<file path="config.mk">
export PLATFORM = asap7
export DESIGN_NAME = uart_host_if
export DESIGN_NICKNAME = d
export VERILOG_FILES = /design/src/rtl/uart_host_if.sv
export SDC_FILE = /design/constraint.sdc
export NUM_CORES = 1
export LEC_CHECK = 0
export BUFFER_PORTS_ARGS = -buffer_cell BUFx2_ASAP7_75t_R
export CAP_MARGIN = 25
export CORE_ASPECT_RATIO = 0.9
export CORE_MARGIN = 0.75
export CORE_UTILIZATION = 30
export CORNER = TC
export CTS_BUF_LIST = BUFx4_ASAP7_75t_R BUFx8_ASAP7_75t_R
export DETAILED_ROUTE_END_ITERATION = 8
export PLACE_DENSITY = 0.59
export SETUP_SLACK_MARGIN = 15.0
export SLEW_MARGIN = 20
export SYNTH_ARGS = -nofsm -noshare
export SYNTH_HDL_FRONTEND = slang
export SYNTH_SLANG_ARGS = --single-unit
</file>
<file path="constraint.sdc">
# times in ps, capacitances in fF
create_clock -name i_clk -period 350 [get_ports i_clk]
set_input_delay 52.5 -clock i_clk [delete_from_list [all_inputs] [get_ports i_clk]]
set_output_delay 52.5 -clock i_clk [all_outputs]
set_load 0.5 [all_outputs]
</file>
<file path="src/rtl/uart_host_if.sv">
// Host register interface for a UART core: DATA/CTRL/STATUS/CLKDIV words with a
// ready handshake, TX push / RX pop strobes and a level interrupt.
module uart_host_if #(
  parameter logic [15:0] CLKDIV_RST = 16'd867
) (
  input  logic        i_clk,
  input  logic        i_rst_n,
  input  logic [1:0]  i_addr,
  input  logic        i_we,
  input  logic        i_re,
  input  logic [31:0] i_wdata,
  output logic [31:0] o_rdata,
  output logic        o_ready,
  output logic        o_irq,
  output logic [15:0] o_clk_div,
  output logic        o_txen,
  output logic        o_rxen,
  output logic [1:0]  o_length,
  output logic        o_stop2,
  output logic        o_parity,
  output logic        o_odd,
  output logic        o_clear_txbuf,
  output logic        o_clear_rxbuf,
  output logic        o_rst_err,
  output logic [8:0]  o_data_in,
  output logic        o_txwr,
  input  logic [8:0]  i_data_out,
  output logic        o_rxrd,
  input  logic        i_txbuf_empty,
  input  logic        i_txbuf_half,
  input  logic        i_txbuf_full,
  input  logic        i_rxbuf_empty,
  input  logic        i_rxbuf_half,
  input  logic        i_rxbuf_full,
  input  logic        i_overrun_err,
  input  logic        i_parity_err
);

  localparam logic [1:0] A_DATA   = 2'd0;
  localparam logic [1:0] A_CTRL   = 2'd1;
  localparam logic [1:0] A_STATUS = 2'd2;
  localparam logic [1:0] A_CLKDIV = 2'd3;

  typedef enum logic [1:0] {IDLE, POP, CAPT, ACK} state_t;

  state_t      state, state_nxt;
  logic [10:0] ctrl;
  logic [15:0] clk_div;
  logic        tx_drop;
  logic        wr_go, rd_direct, pop_go;
  logic        drop_now, drop_clr;
  logic [8:0]  status;
  logic [31:0] rd_mux;
  logic        unused_wdata;

  assign unused_wdata = ^i_wdata[31:19];

  assign status = {tx_drop, i_parity_err, i_overrun_err,
                   i_rxbuf_full, i_rxbuf_half, i_rxbuf_empty,
                   i_txbuf_full, i_txbuf_half, i_txbuf_empty};

  // Writes win over reads; a DATA read only pops when the RX buffer holds a word.
  always_comb begin
    wr_go     = (state == IDLE) && i_we;
    rd_direct = (state == IDLE) && !i_we && i_re &&
                ((i_addr != A_DATA) || i_rxbuf_empty);
    pop_go    = (state == IDLE) && !i_we && i_re &&
                (i_addr == A_DATA) && !i_rxbuf_empty;
    drop_now  = wr_go && (i_addr == A_DATA) && i_txbuf_full;
    drop_clr  = wr_go && (i_addr == A_STATUS) && i_wdata[8];
  end

  always_comb begin
    rd_mux = 32'h0;
    unique case (i_addr)
      A_DATA:   rd_mux = 32'h8000_0000;
      A_CTRL:   rd_mux = {21'h0, ctrl};
      A_STATUS: rd_mux = {23'h0, status};
      A_CLKDIV: rd_mux = {16'h0, clk_div};
      default:  rd_mux = 32'h0;
    endcase
  end

  always_comb begin
    state_nxt = state;
    unique case (state)
      IDLE: begin
        if (wr_go || rd_direct) state_nxt = ACK;
        else if (pop_go)        state_nxt = POP;
      end
      POP:     state_nxt = CAPT;
      CAPT:    state_nxt = ACK;
      ACK:     state_nxt = IDLE;
      default: state_nxt = IDLE;
    endcase
  end

  always_ff @(posedge i_clk or negedge i_rst_n) begin
    if (!i_rst_n) state <= IDLE;
    else          state <= state_nxt;
  end

  always_ff @(posedge i_clk or negedge i_rst_n) begin
    if (!i_rst_n) begin
      ctrl          <= 11'h0;
      clk_div       <= CLKDIV_RST;
      tx_drop       <= 1'b0;
      o_rdata       <= 32'h0;
      o_irq         <= 1'b0;
      o_txwr        <= 1'b0;
      o_data_in     <= 9'h0;
      o_clear_txbuf <= 1'b0;
      o_clear_rxbuf <= 1'b0;
      o_rst_err     <= 1'b0;
    end else begin
      o_txwr        <= 1'b0;
      o_clear_txbuf <= 1'b0;
      o_clear_rxbuf <= 1'b0;
      o_rst_err     <= 1'b0;
      o_irq <= (ctrl[8] & ~i_rxbuf_empty) | (ctrl[9] & i_txbuf_empty) |
               (ctrl[10] & (i_overrun_err | i_parity_err));
      if (wr_go) begin
        unique case (i_addr)
          A_DATA: begin
            if (!i_txbuf_full) begin
              o_txwr    <= 1'b1;
              o_data_in <= i_wdata[8:0];
            end
          end
          A_CTRL: begin
            ctrl          <= i_wdata[10:0];
            o_clear_txbuf <= i_wdata[16];
            o_clear_rxbuf <= i_wdata[17];
            o_rst_err     <= i_wdata[18];
          end
          A_CLKDIV: clk_div <= i_wdata[15:0];
          default: ;
        endcase
      end
      // A drop in the same cycle as a clear request keeps the sticky flag set.
      if (drop_now)      tx_drop <= 1'b1;
      else if (drop_clr) tx_drop <= 1'b0;
      if (rd_direct)          o_rdata <= rd_mux;
      else if (state == CAPT) o_rdata <= {23'h0, i_data_out};
    end
  end

  assign o_ready   = (state == ACK);
  assign o_rxrd    = (state == POP);
  assign o_clk_div = clk_div;
  assign o_txen    = ctrl[0];
  assign o_rxen    = ctrl[1];
  assign o_length  = ctrl[3:2];
  assign o_stop2   = ctrl[4];
  assign o_parity  = ctrl[5];
  assign o_odd     = ctrl[6];

endmodule

</file>
## Word level (Yosys, flattened, before mapping)

Cells that the tools add are included.

- Input port bits: 55
- Register bits after elaboration: 76
- Output and inout bits: 71
- Logic and storage cells: 65

- Bitwise operators: 8
- Reductions and logical operators: 22
- Muxes and demuxes: 17
- Equal/unequal tests: 7

Operators with widths:

| cell | count |
|---|---|
| $pmux 32 s4 | 1 |
| $mux 32 | 2 |
| $mux 1 | 11 |
| $logic_and 1x1->1 | 10 |
| $eq 2x2->1 const B | 4 |
| $pmux 2 s4 | 1 |
| $reduce_bool 2->1 | 3 |
| $eq 2x1->1 const B | 2 |
| $logic_not 2->1 | 2 |
| $mux 2 | 2 |
| $reduce_and 2->1 | 2 |
| $and 1x1->1 | 3 |
| $ne 3x2->1 const B | 1 |
| $or 1x1->1 | 3 |
| $reduce_and 3->1 | 1 |
| $logic_not 1->1 | 2 |
| $logic_or 1x1->1 | 2 |
| $not 1->1 | 2 |

## Logic depth before layout (Yosys ltp)

Gate-level depths: netlist (run 1).

- Depth after elaboration: 8
- Gate-level depth with buffers: 6
- Gate-level depth less buffers: 4

## Worst setup path before layout (run 1)

No wires, ideal clock.

- Path kind: flip-flop to flip-flop
- From: reg state[1]
- To: reg o_rdata[11]
- Period minus slack after synthesis: 253.5 ps
- Required time: 322.2 ps
- Path buffers: 2
- Slack: 96.5 ps
- Arrival time: 225.7 ps
- Stages on the path, launching flop included: 7
- Setup time: 27.8 ps
- Cells stage by stage: DFFASRHQNx1 BUFx6f NAND2x1 OR4x1 BUFx6f OR3x2 OAI22x1

- Longest elaborated chain between the ends: 5
- Elaborated cells between the ends (all ways): 7
- Those cells by class: eq/ne (1); mux (1); reduce/logical (5)

RTL lines:

| item | line | text |
|---|---|---|
| start, declared | 46 | `state_t state, state_nxt;` |
| start signal, assigned | 100 | `else state <= state_nxt;` |
| $logic_not 2->1 | 65 | `rd_direct = (state == IDLE) && !i_we && i_re &&` |
| $logic_and 1x1->1 (3 in a row) | 65 |  |
| $mux 32 or $reduce_bool 2->1 (tied branches) | n/a |  |
| end signal, assigned | 143 | `if (rd_direct) o_rdata <= rd_mux;` |
| end signal, assigned | 144 | `else if (state == CAPT) o_rdata <= {23'h0, i_data_out};` |
| end, declared | 12 | `output logic [31:0] o_rdata,` |

Parallel ways exist; a longest one is shown, timed or not.
A chain may end at the register's enable or synchronous reset.

## Worst setup path after layout (run 1)

- From: reg state[0]
- To: out o_rxrd

- Longest elaborated chain between the ends: 1

RTL lines:

| item | line | text |
|---|---|---|
| $eq 2x1->1 | 149 | `assign o_rxrd = (state == POP);` |
| end, declared | 28 | `output logic o_rxrd,` |

Every way passes these cells.

==> results of run 1 <==
## worst max-delay path, delay by kind of cell, from the launching register on
family                 cells  cell delay, ps
AND/OR/NAND/NOR            1              30
flip-flops                 1              87
buffers and inverters      3              86
## metal layers
layer | global-route usage | wire length (um)
M7 | 0 | 0
M6 | 0 | 0
M5 | 0.03445 | 67
M4 | 0.03779 | 105
M3 | 0.1255 | 443
M2 | 0.1424 | 387
## worst paths after layout
kind                                   from             to  slack [ps]  depth (start not counted)
worst max register to register     state[0]    o_rdata[15]          51                          5
worst min-delay path            i_wdata[17]  o_clear_rxbuf           7                          2
worst max-delay path               state[0]         o_rxrd          31                          4
min in group asynchronous           i_rst_n   o_data_in[2]          12                          1
worst min register to register   o_rdata[9]     o_rdata[9]          56                          1
max in group asynchronous           i_rst_n     o_rdata[4]         230                          2
## power by group
group	internal (mW)	switching, mW	leakage (nW)
registers	0.310	0.0662	10.4
logic	0.214	0.161	23.1
clock network	0.0736	0.0745	1.93
## cells by family (layout without fill, tap and decap cells)
group	after synthesis	in the layout
AOI/OAI and AO/OA	77	77
buffers and inverters	98	186
DFF	61	61
other	2	76
and+or+nand+nor	82	82
## synthesized netlist by cell type
library cell             number  area share
INVx1_ASAP7_75t_R            65       0.064
DFFASRHQNx1_ASAP7_75t_R      61        0.52
AO21x1_ASAP7_75t_R           38       0.074
NOR2x1_ASAP7_75t_R           31       0.061
BUFx2_ASAP7_75t_R            27       0.044
AND2x2_ASAP7_75t_R           17       0.033
OR3x1_ASAP7_75t_R            14       0.027
NAND2x1_ASAP7_75t_R          10       0.020
OA21x2_ASAP7_75t_R           10       0.023
AO221x1_ASAP7_75t_R           9       0.029
OA211x2_ASAP7_75t_R           9       0.023
OAI22x1_ASAP7_75t_R           5       0.016
BUFx6f_ASAP7_75t_R            4       0.013
OR4x1_ASAP7_75t_R             3      0.0068
AND5x1_ASAP7_75t_R            2      0.0052
AO32x1_ASAP7_75t_R            2      0.0052
AOI21x1_ASAP7_75t_R           2      0.0052
BUFx3_ASAP7_75t_R             2      0.0039
AND4x1_ASAP7_75t_R            1      0.0023
AND5x2_ASAP7_75t_R            1      0.0065
NAND3x1_ASAP7_75t_R           1      0.0036
NOR3x2_ASAP7_75t_R            1      0.0065
OA222x2_ASAP7_75t_R           1      0.0039
OAI21x1_ASAP7_75t_R           1      0.0026
OR3x2_ASAP7_75t_R             1      0.0023
TIEHIx1_ASAP7_75t_R           1     0.00098
TIELOx1_ASAP7_75t_R           1     0.00098
## metrics by stage
step / std cells / utilization / total power, mW
floorplan: 394 / - / 0.6433
detailed placement: 550 / 0.3808 / 0.7597
finish: 566 / 0.3920 / 0.8991
global route: 566 / 0.3920 / 0.9420
global placement: 550 / 0.3808 / 0.7559
CTS: 566 / 0.3920 / 0.9080
## state kept, by name, summed over array words and instances (netlist names)
register       count
o_clear_txbuf      1
o_rdata           17
o_data_in          9
o_irq              1
o_clk_div         16
state              2
ctrl              11
tx_drop            1
o_clear_rxbuf      1
o_rst_err          1
o_txwr             1
## cells in the final DEF, fill, tap and decap left out, types with 3 or more instances in the layout
| cell | synthesis | routed |
|---|---|---|
| BUFx2_ASAP7_75t_R | 27 | 97 |
| INVx1_ASAP7_75t_R | 65 | 65 |
| DFFASRHQNx1_ASAP7_75t_R | 61 | 61 |
| TIEHIx1_ASAP7_75t_R | 1 | 61 |
| AO21x1_ASAP7_75t_R | 38 | 38 |
| NOR2x1_ASAP7_75t_R | 31 | 31 |
| AND2x2_ASAP7_75t_R | 17 | 17 |
| TIELOx1_ASAP7_75t_R | 1 | 15 |
| OR3x1_ASAP7_75t_R | 14 | 14 |
| NAND2x1_ASAP7_75t_R | 10 | 10 |
| OA21x2_ASAP7_75t_R | 10 | 10 |
| BUFx4_ASAP7_75t_R | 0 | 10 |
| AO221x1_ASAP7_75t_R | 9 | 9 |
| OA211x2_ASAP7_75t_R | 9 | 9 |
| BUFx3_ASAP7_75t_R | 2 | 8 |
| OAI22x1_ASAP7_75t_R | 5 | 5 |
| OR4x1_ASAP7_75t_R | 3 | 3 |
## final cells by class
type,instances,area (sq um)
Tie cell,76,3.324
Timing Repair Buffer,105,7.771
Clock inverter,4,0.2624
Tap cell,84,2.449
Multi-Input combinational cell,159,15.98
Sequential cell,61,23.12
Inverter,65,2.843
Clock buffer,12,1.371
Fill cell,771,88.62
==> metrics.yaml, run 1 <==
run_status:
  status: "complete, no violations"
finish:
  antenna_cells: 0
  area_growth_pct: 27.62
  post-route-cell-area_sq_um: 57.12
  drive_above_1_share: 0.3340
  finalNetCount: 532
timing:
  final_max_slew_viol_count: 0
  worst-slew-pin-transition_ps: 164.6
  setup_viol: 0
  grt_setup_unrepaired: "no"
  whs_ps: 6.884
  layout_worst_path_cycle_share: 0.9112
  max-slew-margin-rel: 0.4855
  final_period_minus_worst_setup_slack_ps: 318.9
  setup_total_negative_slack_ps: 0
  achievable-frequency_mhz: 3136
  final.setup.worst_slack_ps: 31.08
  hold_viol: 0
  clock-skew-final_ps: 3.496
critical_path:
  worst-endpoint-required_ps: 298
  worstSetupEndpointType: "primary output"
  critical_path_class: "reg2out"
  crit_path_top_delay_cell: "DFFASRHQNx1_ASAP7_75t_R"
  timing.critical_path.fanout_max: 10
  crit_arrival_ps: 266
  startpoint_type: "register"
  cp_slowest_stage_delay_ps: 87
  cp_cell_sequence: "BUFx3, INVx1, AND2x2, BUFx2"
logic_synthesis:
  synth-adder-area-share: 0
  mappedNetlistArea_sq_um: 44.76
  syn_area_per_cell_sq_um: 0.1399
  synthesized_area_fraction_occupied_by_ao_oa_aoi_and_oai_cells: 0.1831
  synth_simple_gate_area_frac: 0.1739
  synthXorXnorAreaFrac: 0
  synth-seq-cells: 61
  synthCells: 320
  synth_comb_area_leader: "compound AO/OA/AOI/OAI gates"
  synthDistinctLibCells: 27
  yosys_warnings: 1
  yosysSeqAreaShare: 0.5166
routing:
  drt_drc_violations_left: 0
  route.vias.total: 3234
  routed_wire_per_std_cell_um: 1.772
  vias_per_cell: 5.714
  ant_nets: 0
  drt_total_wl_um: 1003
  initialDrtViolationCount: 77
  dr.pass1.iters: 4
global_route:
  grt_pass1_vias: 3234
  grt.overflow.total: 0
  grt_pass1_wl_um: 1568
  grtUsageTotal: 0.06863
  largest_net_degree_at_the_start_of_global_routing: 35
floorplan:
  chipHeight_um: 13.09
  core_area_sq_um: 145.7
  io-pin-count: 126
  die_w_um: 14.38
  floorplan.die_area_sq_um: 188.1
  initial_utilization: 0.3071
  floorplan.rows: 42
clock_network:
  cts_hold_buf: 0
  cts_root_cell: "BUFx4_ASAP7_75t_R"
  cts_sinks: 61
  cts-root-to-sink-buffers: 2
  post_cts.resized_instances: 0
  clock_tree.htree_level_count: 3
  post_cts_setup_repair_bufs: 0
  cts_tree: "done"
  worst_skew_pair.late_latency_ps: 63
  cts_inserted_buffers: 9
  cts.clk_slew.worst_paths_ps: 21
pwr:
  vdd_ir_drop_max_mv: 3.300
  cellLeakagePower_nw: 35.47
  power_per_unit_of_standard_cell_area_mw_per_mm2: 15740
placed_design:
  place.gp.congestion: 0.5502
  detailedPlacementHpwl_um: 781.4
  pre_cts_ws_ps: 42.12
  port-buffer-count: 97
  placed_cell_area_sq_um: 55.49
hold_path:
  hold_path.class: "in2reg"
run:
  max_cap_violations: 0
Note: power is estimated with default switching activity, not from simulation.
==> inputs of run 2 (changes only) <==
--- a/config.mk
+++ b/config.mk
@@ -7,7 +7,7 @@
 export LEC_CHECK = 0
 export BUFFER_PORTS_ARGS = -buffer_cell BUFx2_ASAP7_75t_R
 export CAP_MARGIN = 25
-export CORE_ASPECT_RATIO = 0.9
+export CORE_ASPECT_RATIO = 0.5
 export CORE_MARGIN = 0.75
 export CORE_UTILIZATION = 30
 export CORNER = TC
==> run 2 against run 1 <==
  * First-iteration DRC count is the same
  * Critical path depth unchanged
  * Register-to-register slack better by 24 ps
  * Largest cell class unchanged
  * Wire length shrank 0.60%
  * Largest power group is now combinational logic
  * Non-clock buffer count rose by 2
  * Combinational power grew 2%
  * Via count increased by 2.1%
  * Critical path type unchanged
  * Sequential power shrank 2%
==> metrics.yaml, run 2 (same netlist as run 1, synthesis figures left out) <==
run_status:
  status: "complete, no violations"
global_route:
  largest_net_degree_at_the_start_of_global_routing: 32
  grt_pass1_vias: 3175
  grtUsageTotal: 0.06649
  grt.overflow.total: 0
  grt_pass1_wl_um: 1531
placed_design:
  port-buffer-count: 97
  place_inst: 530
  detailedPlacementHpwl_um: 770.2
  place.gp.congestion: 0.5516
clock_network:
  cts.clk_slew.worst_paths_ps: 21
  post_cts.resized_instances: 0
  cts_inserted_buffers: 9
  clock_tree.htree_level_count: 3
  worst_skew_pair.late_latency_ps: 62
  cts_sinks: 61
  cts_tree: "done"
  cts-root-to-sink-buffers: 2
  cts_root_cell: "BUFx4_ASAP7_75t_R"
  post_cts_setup_repair_bufs: 0
  cts_hold_buf: 0
critical_path:
  worst_setup_path_endpoint: "o_rxrd"
  rr_startpoint: "state[0]"
  startpoint_type: "register"
  worstSetupEndpointType: "primary output"
  crit_arrival_ps: 252
  critical_path_class: "reg2out"
  worst-endpoint-required_ps: 298
  crit-reg2reg-capture: "o_rdata[14]"
  reg2reg_setup_slack_ps: 76
  timing.critical_path.fanout_max: 10
  crit_path_top_delay_cell: "DFFASRHQNx1_ASAP7_75t_R"
  cp_slowest_stage_delay_ps: 65
  cp_cell_sequence: "BUFx3, INVx1, AND2x2, BUFx2"
  crit_start: "state[0]"
  worst_r2r_path_depth: 5
hold_path:
  hold_path.class: "in2reg"
timing:
  setup_total_negative_slack_ps: 0
  whs_ps: 7.459
  hold_viol: 0
  achievable-frequency_mhz: 3282
  final_max_slew_viol_count: 0
  setup_viol: 0
  clock-skew-final_ps: 3.882
  grt_setup_unrepaired: "no"
  final_period_minus_worst_setup_slack_ps: 304.7
  max-slew-margin-rel: 0.5397
  layout_worst_path_cycle_share: 0.8705
  worst-slew-pin-transition_ps: 147.3
routing:
  ant_nets: 0
  wl_m2_um: 391
  drt_total_wl_um: 997
  drt_drc_violations_left: 0
  vias_per_cell: 6.061
  m3_wirelength_um: 443
  route.vias.total: 3303
  initialDrtViolationCount: 77
  wl_m4_um: 95
  routed_wire_per_std_cell_um: 1.829
  dr.pass1.iters: 4
finish:
  largest_register: "o_rdata"
  stdcell_count: 545
  area_growth_pct: 26.68
  fillerInstances: 771
  finalNetCount: 534
  layout.cells.most_common_list: "97 x BUFx2_ASAP7_75t_R, 65 x INVx1_ASAP7_75t_R, 61 x DFFASRHQNx1_ASAP7_75t_R, 61 x TIEHIx1_ASAP7_75t_R, 38 x AO21x1_ASAP7_75t_R"
  largest_reg_flops: 17
  antenna_cells: 0
  final_common_cell: "BUFx2_ASAP7_75t_R"
  drive_above_1_share: 0.3354
pwr:
  cellLeakagePower_nw: 35.88
  vdd_ir_drop_max_mv: 2.586
  power_per_unit_of_standard_cell_area_mw_per_mm2: 15930
floorplan:
  core_area_sq_um: 144.2
  initial_utilization: 0.3104
  chipHeight_um: 10.14
  floorplan.rows: 31
  io-pin-count: 126
  die_w_um: 18.77
  floorplan.die_area_sq_um: 190.3
run:
  max_cap_violations: 0
## run 2: changes by cell type in the layout (fill, tap and decap cells not counted), sizes merged
cell | before | now
BUF | 117 | 119
INV | 69 | 68
## run 2: area by class of cell
| class | instances | area (sq um) | area share |
|---|---|---|---|
| Sequential cell | 61 | 23.12 | 0.4078 |
| Multi-Input combinational cell | 159 | 15.98 | 0.2818 |
| Timing Repair Buffer | 107 | 7.946 | 0.1401 |
| Tie cell | 76 | 3.324 | 0.05863 |
| Inverter | 65 | 2.843 | 0.05014 |
| Tap cell | 62 | 1.808 | 0.03188 |
| Clock buffer | 12 | 1.443 | 0.02546 |
| Clock inverter | 3 | 0.2333 | 0.004114 |
## run 2: metal layers
layer / global-route usage / up-vias / part of all wire
M5: 0.03054 / 0 / 0.067
M7: 0 / - / 0
M4: 0.03143 / 80 / 0.095
M3: 0.1200 / 205 / 0.44
M6: 0 / 0 / 0
M1: - / 1254 / -
M2: 0.1467 / 1764 / 0.39
## run 2: how the worst min path moves through the flow
stage          slack (ps)          start  cells after the start       endpoint
6_report                7    i_wdata[17]                      2  o_clear_rxbuf
5_1_grt                 3    i_wdata[17]                      2  o_clear_rxbuf
4_1_cts                 5    i_wdata[17]                      2  o_clear_rxbuf
3_5_place_dp           57  o_clk_div[11]                      1    o_rdata[11]
3_3_place_gp           57  o_clk_div[11]                      1    o_rdata[11]
2_1_floorplan          26        i_rst_n                      0   o_clk_div[0]
## run 2: critical path: cells and delay by family (launching register included)
kind | cells | cell delay (ps)
buffers and inverters | 3 | 90
flip-flops | 1 | 65
AND/OR/NAND/NOR | 1 | 32
## run 2: metrics by stage
step / power (mW) / utilization / setup WS (ps) / area, sq um
CTS: 0.9120 / 0.3933 / 42.94 / 56.70
floorplan: 0.6433 / - / 96.50 / 48.00
finish: 0.9032 / 0.3933 / 45.32 / 56.70
detailed placement: 0.7607 / 0.3816 / 37.53 / 55.02
global route: 0.9453 / 0.3933 / 31.22 / 56.70
global placement: 0.7583 / 0.3816 / 40.10 / 55.02
## run 2: report_power, final
group          internal [mW]  switching, mW
combinational          0.214          0.167
clock                 0.0781         0.0741
sequential             0.310         0.0593
==> inputs of run 3 (changes only) <==
--- a/config.mk
+++ b/config.mk
@@ -13,7 +13,7 @@
 export CORNER = TC
 export CTS_BUF_LIST = BUFx4_ASAP7_75t_R BUFx8_ASAP7_75t_R
 export DETAILED_ROUTE_END_ITERATION = 8
-export PLACE_DENSITY = 0.59
+export PLACE_DENSITY = 0.55
 export SETUP_SLACK_MARGIN = 15.0
 export SLEW_MARGIN = 20
 export SYNTH_ARGS = -nofsm -noshare
==> constraint.sdc (replaced) <==
# times in ps, capacitances in fF
create_clock -name i_clk -period 310 [get_ports i_clk]
set_input_delay 46.5 -clock i_clk [delete_from_list [all_inputs] [get_ports i_clk]]
set_output_delay 46.5 -clock i_clk [all_outputs]
set_load 0.5 [all_outputs]
==> run 3 against run 2 <==
  * Clock power grew 7%
  * Register-to-register slack worse by 27 ps
  * Wire length is 3.7% higher
  * Clock skew increased by 0.12 ps
==> metrics.yaml, run 3 (same netlist as run 1, synthesis figures left out) <==
run_status:
  status: "complete, no violations"
critical_path:
  critical_path_class: "reg2out"
  worst_r2r_path_depth: 5
  crit-reg2reg-capture: "o_data_in[4]"
  crit_arrival_ps: 231
  timing.critical_path.fanout_max: 10
  worstSetupEndpointType: "primary output"
  rr_startpoint: "state[1]"
  startpoint_type: "register"
  reg2reg_setup_slack_ps: 48
  worst-endpoint-required_ps: 264
timing:
  grt_setup_unrepaired: "no"
  clock-skew-final_ps: 4.001
  worst-slew-pin-transition_ps: 87.64
  achievable-frequency_mhz: 3607
  hold_viol: 0
  layout_worst_path_cycle_share: 0.8943
  whs_ps: 3.869
  final_max_slew_viol_count: 0
  setup_viol: 0
  max-slew-margin-rel: 0.7261
  final_period_minus_worst_setup_slack_ps: 277.2
  setup_total_negative_slack_ps: 0
global_route:
  grt_busiest_layer: "M2"
  groute.layer.m2.usage: 0.1563
  grt_pass1_wl_um: 1543
  grt_util_m4: 0.03206
  largest_net_degree_at_the_start_of_global_routing: 26
  grt_pass1_vias: 3099
  grt.overflow.total: 0
  grt.m3_usage: 0.1173
  grtUsageTotal: 0.06751
routing:
  routed_wire_per_std_cell_um: 1.866
  dr.pass1.iters: 3
  vias_per_cell: 6.070
  drt_total_wl_um: 1034
  route.vias.total: 3363
  ant_nets: 0
  initialDrtViolationCount: 167
  drt_drc_violations_left: 0
clock_network:
  cts-root-to-sink-buffers: 2
  clock_tree.htree_level_count: 3
  cts_root_cell: "BUFx4_ASAP7_75t_R"
  cts_tree: "done"
  worst_skew_pair.late_latency_ps: 62
  cts_sinks: 61
  cts.clk_slew.worst_paths_ps: 20
  post_cts_setup_repair_bufs: 0
  cts_inserted_buffers: 9
floorplan:
  core_area_sq_um: 144.2
  io-pin-count: 126
  floorplan.die_area_sq_um: 190.3
  initial_utilization: 0.3104
  floorplan.rows: 31
  die_w_um: 18.77
  chipHeight_um: 10.14
finish:
  area.sequential_sq_um: 23.12
  antenna_cells: 0
  drive_above_1_share: 0.3496
  area_growth_pct: 28.40
  multiInputGateArea_sq_um: 15.98
  finalNetCount: 543
  layout.cells.most_common_list: "102 x BUFx2_ASAP7_75t_R, 64 x INVx1_ASAP7_75t_R, 61 x DFFASRHQNx1_ASAP7_75t_R, 61 x TIEHIx1_ASAP7_75t_R, 38 x AO21x1_ASAP7_75t_R"
  final_common_cell: "BUFx2_ASAP7_75t_R"
  largest_register: "o_rdata"
  largest_reg_flops: 17
  fillerInstances: 773
placed_design:
  place.gp.congestion: 0.5691
  detailedPlacementHpwl_um: 786.5
  port-buffer-count: 97
pwr:
  cellLeakagePower_nw: 37.02
  vdd_ir_drop_max_mv: 2.994
  power_per_unit_of_standard_cell_area_mw_per_mm2: 17670
hold_path:
  timing.hold.worst_path_depth: 2
  hold-path-endpoint: "o_clk_div[13]"
  hold_path.class: "in2reg"
  timing.hold.worst.start: "i_wdata[13]"
run:
  max_cap_violations: 0
-- run 3: changes by cell type in the layout (fill, tap and decap cells not counted) --
cell / delta
BUFx2_ASAP7_75t_R: +5
BUFx8_ASAP7_75t_R: -1
INVx1_ASAP7_75t_R: -1
BUFx6f_ASAP7_75t_R: +3
INVx3_ASAP7_75t_R: -1
INVx2_ASAP7_75t_R: +3
BUFx3_ASAP7_75t_R: +1
-- run 3: layer usage --
| layer | up-vias | routed length (um) |
|---|---|---|
| M1 | 1271 | - |
| M2 | 1840 | 428 |
| M3 | 177 | 451 |
| M4 | 75 | 95 |
| M5 | 0 | 58 |
| M6 | 0 | 0 |
| M7 | - | 0 |
-- run 3: worst max path at each step --
| stage | from | to | slack (ps) |
|---|---|---|---|
| global route | state[0] | o_rxrd | 23 |
| global placement | i_rxbuf_empty | o_rdata[13] | 42 |
| floorplan | state[1] | o_rdata[11] | 56 |
| CTS | state[0] | o_rxrd | 30 |
| finish | state[0] | o_rxrd | 33 |
| detailed placement | i_rxbuf_empty | o_rdata[13] | 42 |
-- run 3: repair_timing --
action                                  CTS  global route
endpoints found under the setup margin    1             0
hold endpoints to repair                 16             2
resized for setup                         1             0
hold buffers                              3             2
-- run 3: final cells by class --
| type | count | share of cell area |
|---|---|---|
| sequential | 61 | 0.4023 |
| multi-input combinational | 159 | 0.2780 |
| timing repair buffer | 116 | 0.1537 |
| tie | 76 | 0.05784 |
| inverter | 65 | 0.04972 |
| tap | 62 | 0.03146 |
| clock buffer | 11 | 0.02207 |
| clock inverter | 4 | 0.004820 |
-- run 3: worst max-delay path, cell delays in order (launching register included) --
cell	delay, ps
DFFASRHQNx1_ASAP7_75t_R	66
BUFx3_ASAP7_75t_R	35
INVx2_ASAP7_75t_R	25
AND2x2_ASAP7_75t_R	26
BUFx2_ASAP7_75t_R	17
-- run 3: power by group --
group | total [mW] | internal (mW) | switching (mW)
registers | 0.417 | 0.350 | 0.0668
clock network | 0.163 | 0.0778 | 0.0854
logic | 0.435 | 0.245 | 0.190
total | 1.02 | 0.673 | 0.343
-- run 3: metrics by stage --
step	setup WS [ps]	power (mW)	utilization	std cells	area [sq um]
after global placement	41.95	0.8594	0.3853	534	55.55
after CTS	30.13	1.026	0.3976	552	57.33
after floorplan	56.50	0.7263	-	394	48.00
final	32.77	1.015	0.3986	554	57.47
after global routing	23.05	1.063	0.3986	554	57.47
after detailed placement	41.82	0.8626	0.3853	534	55.55
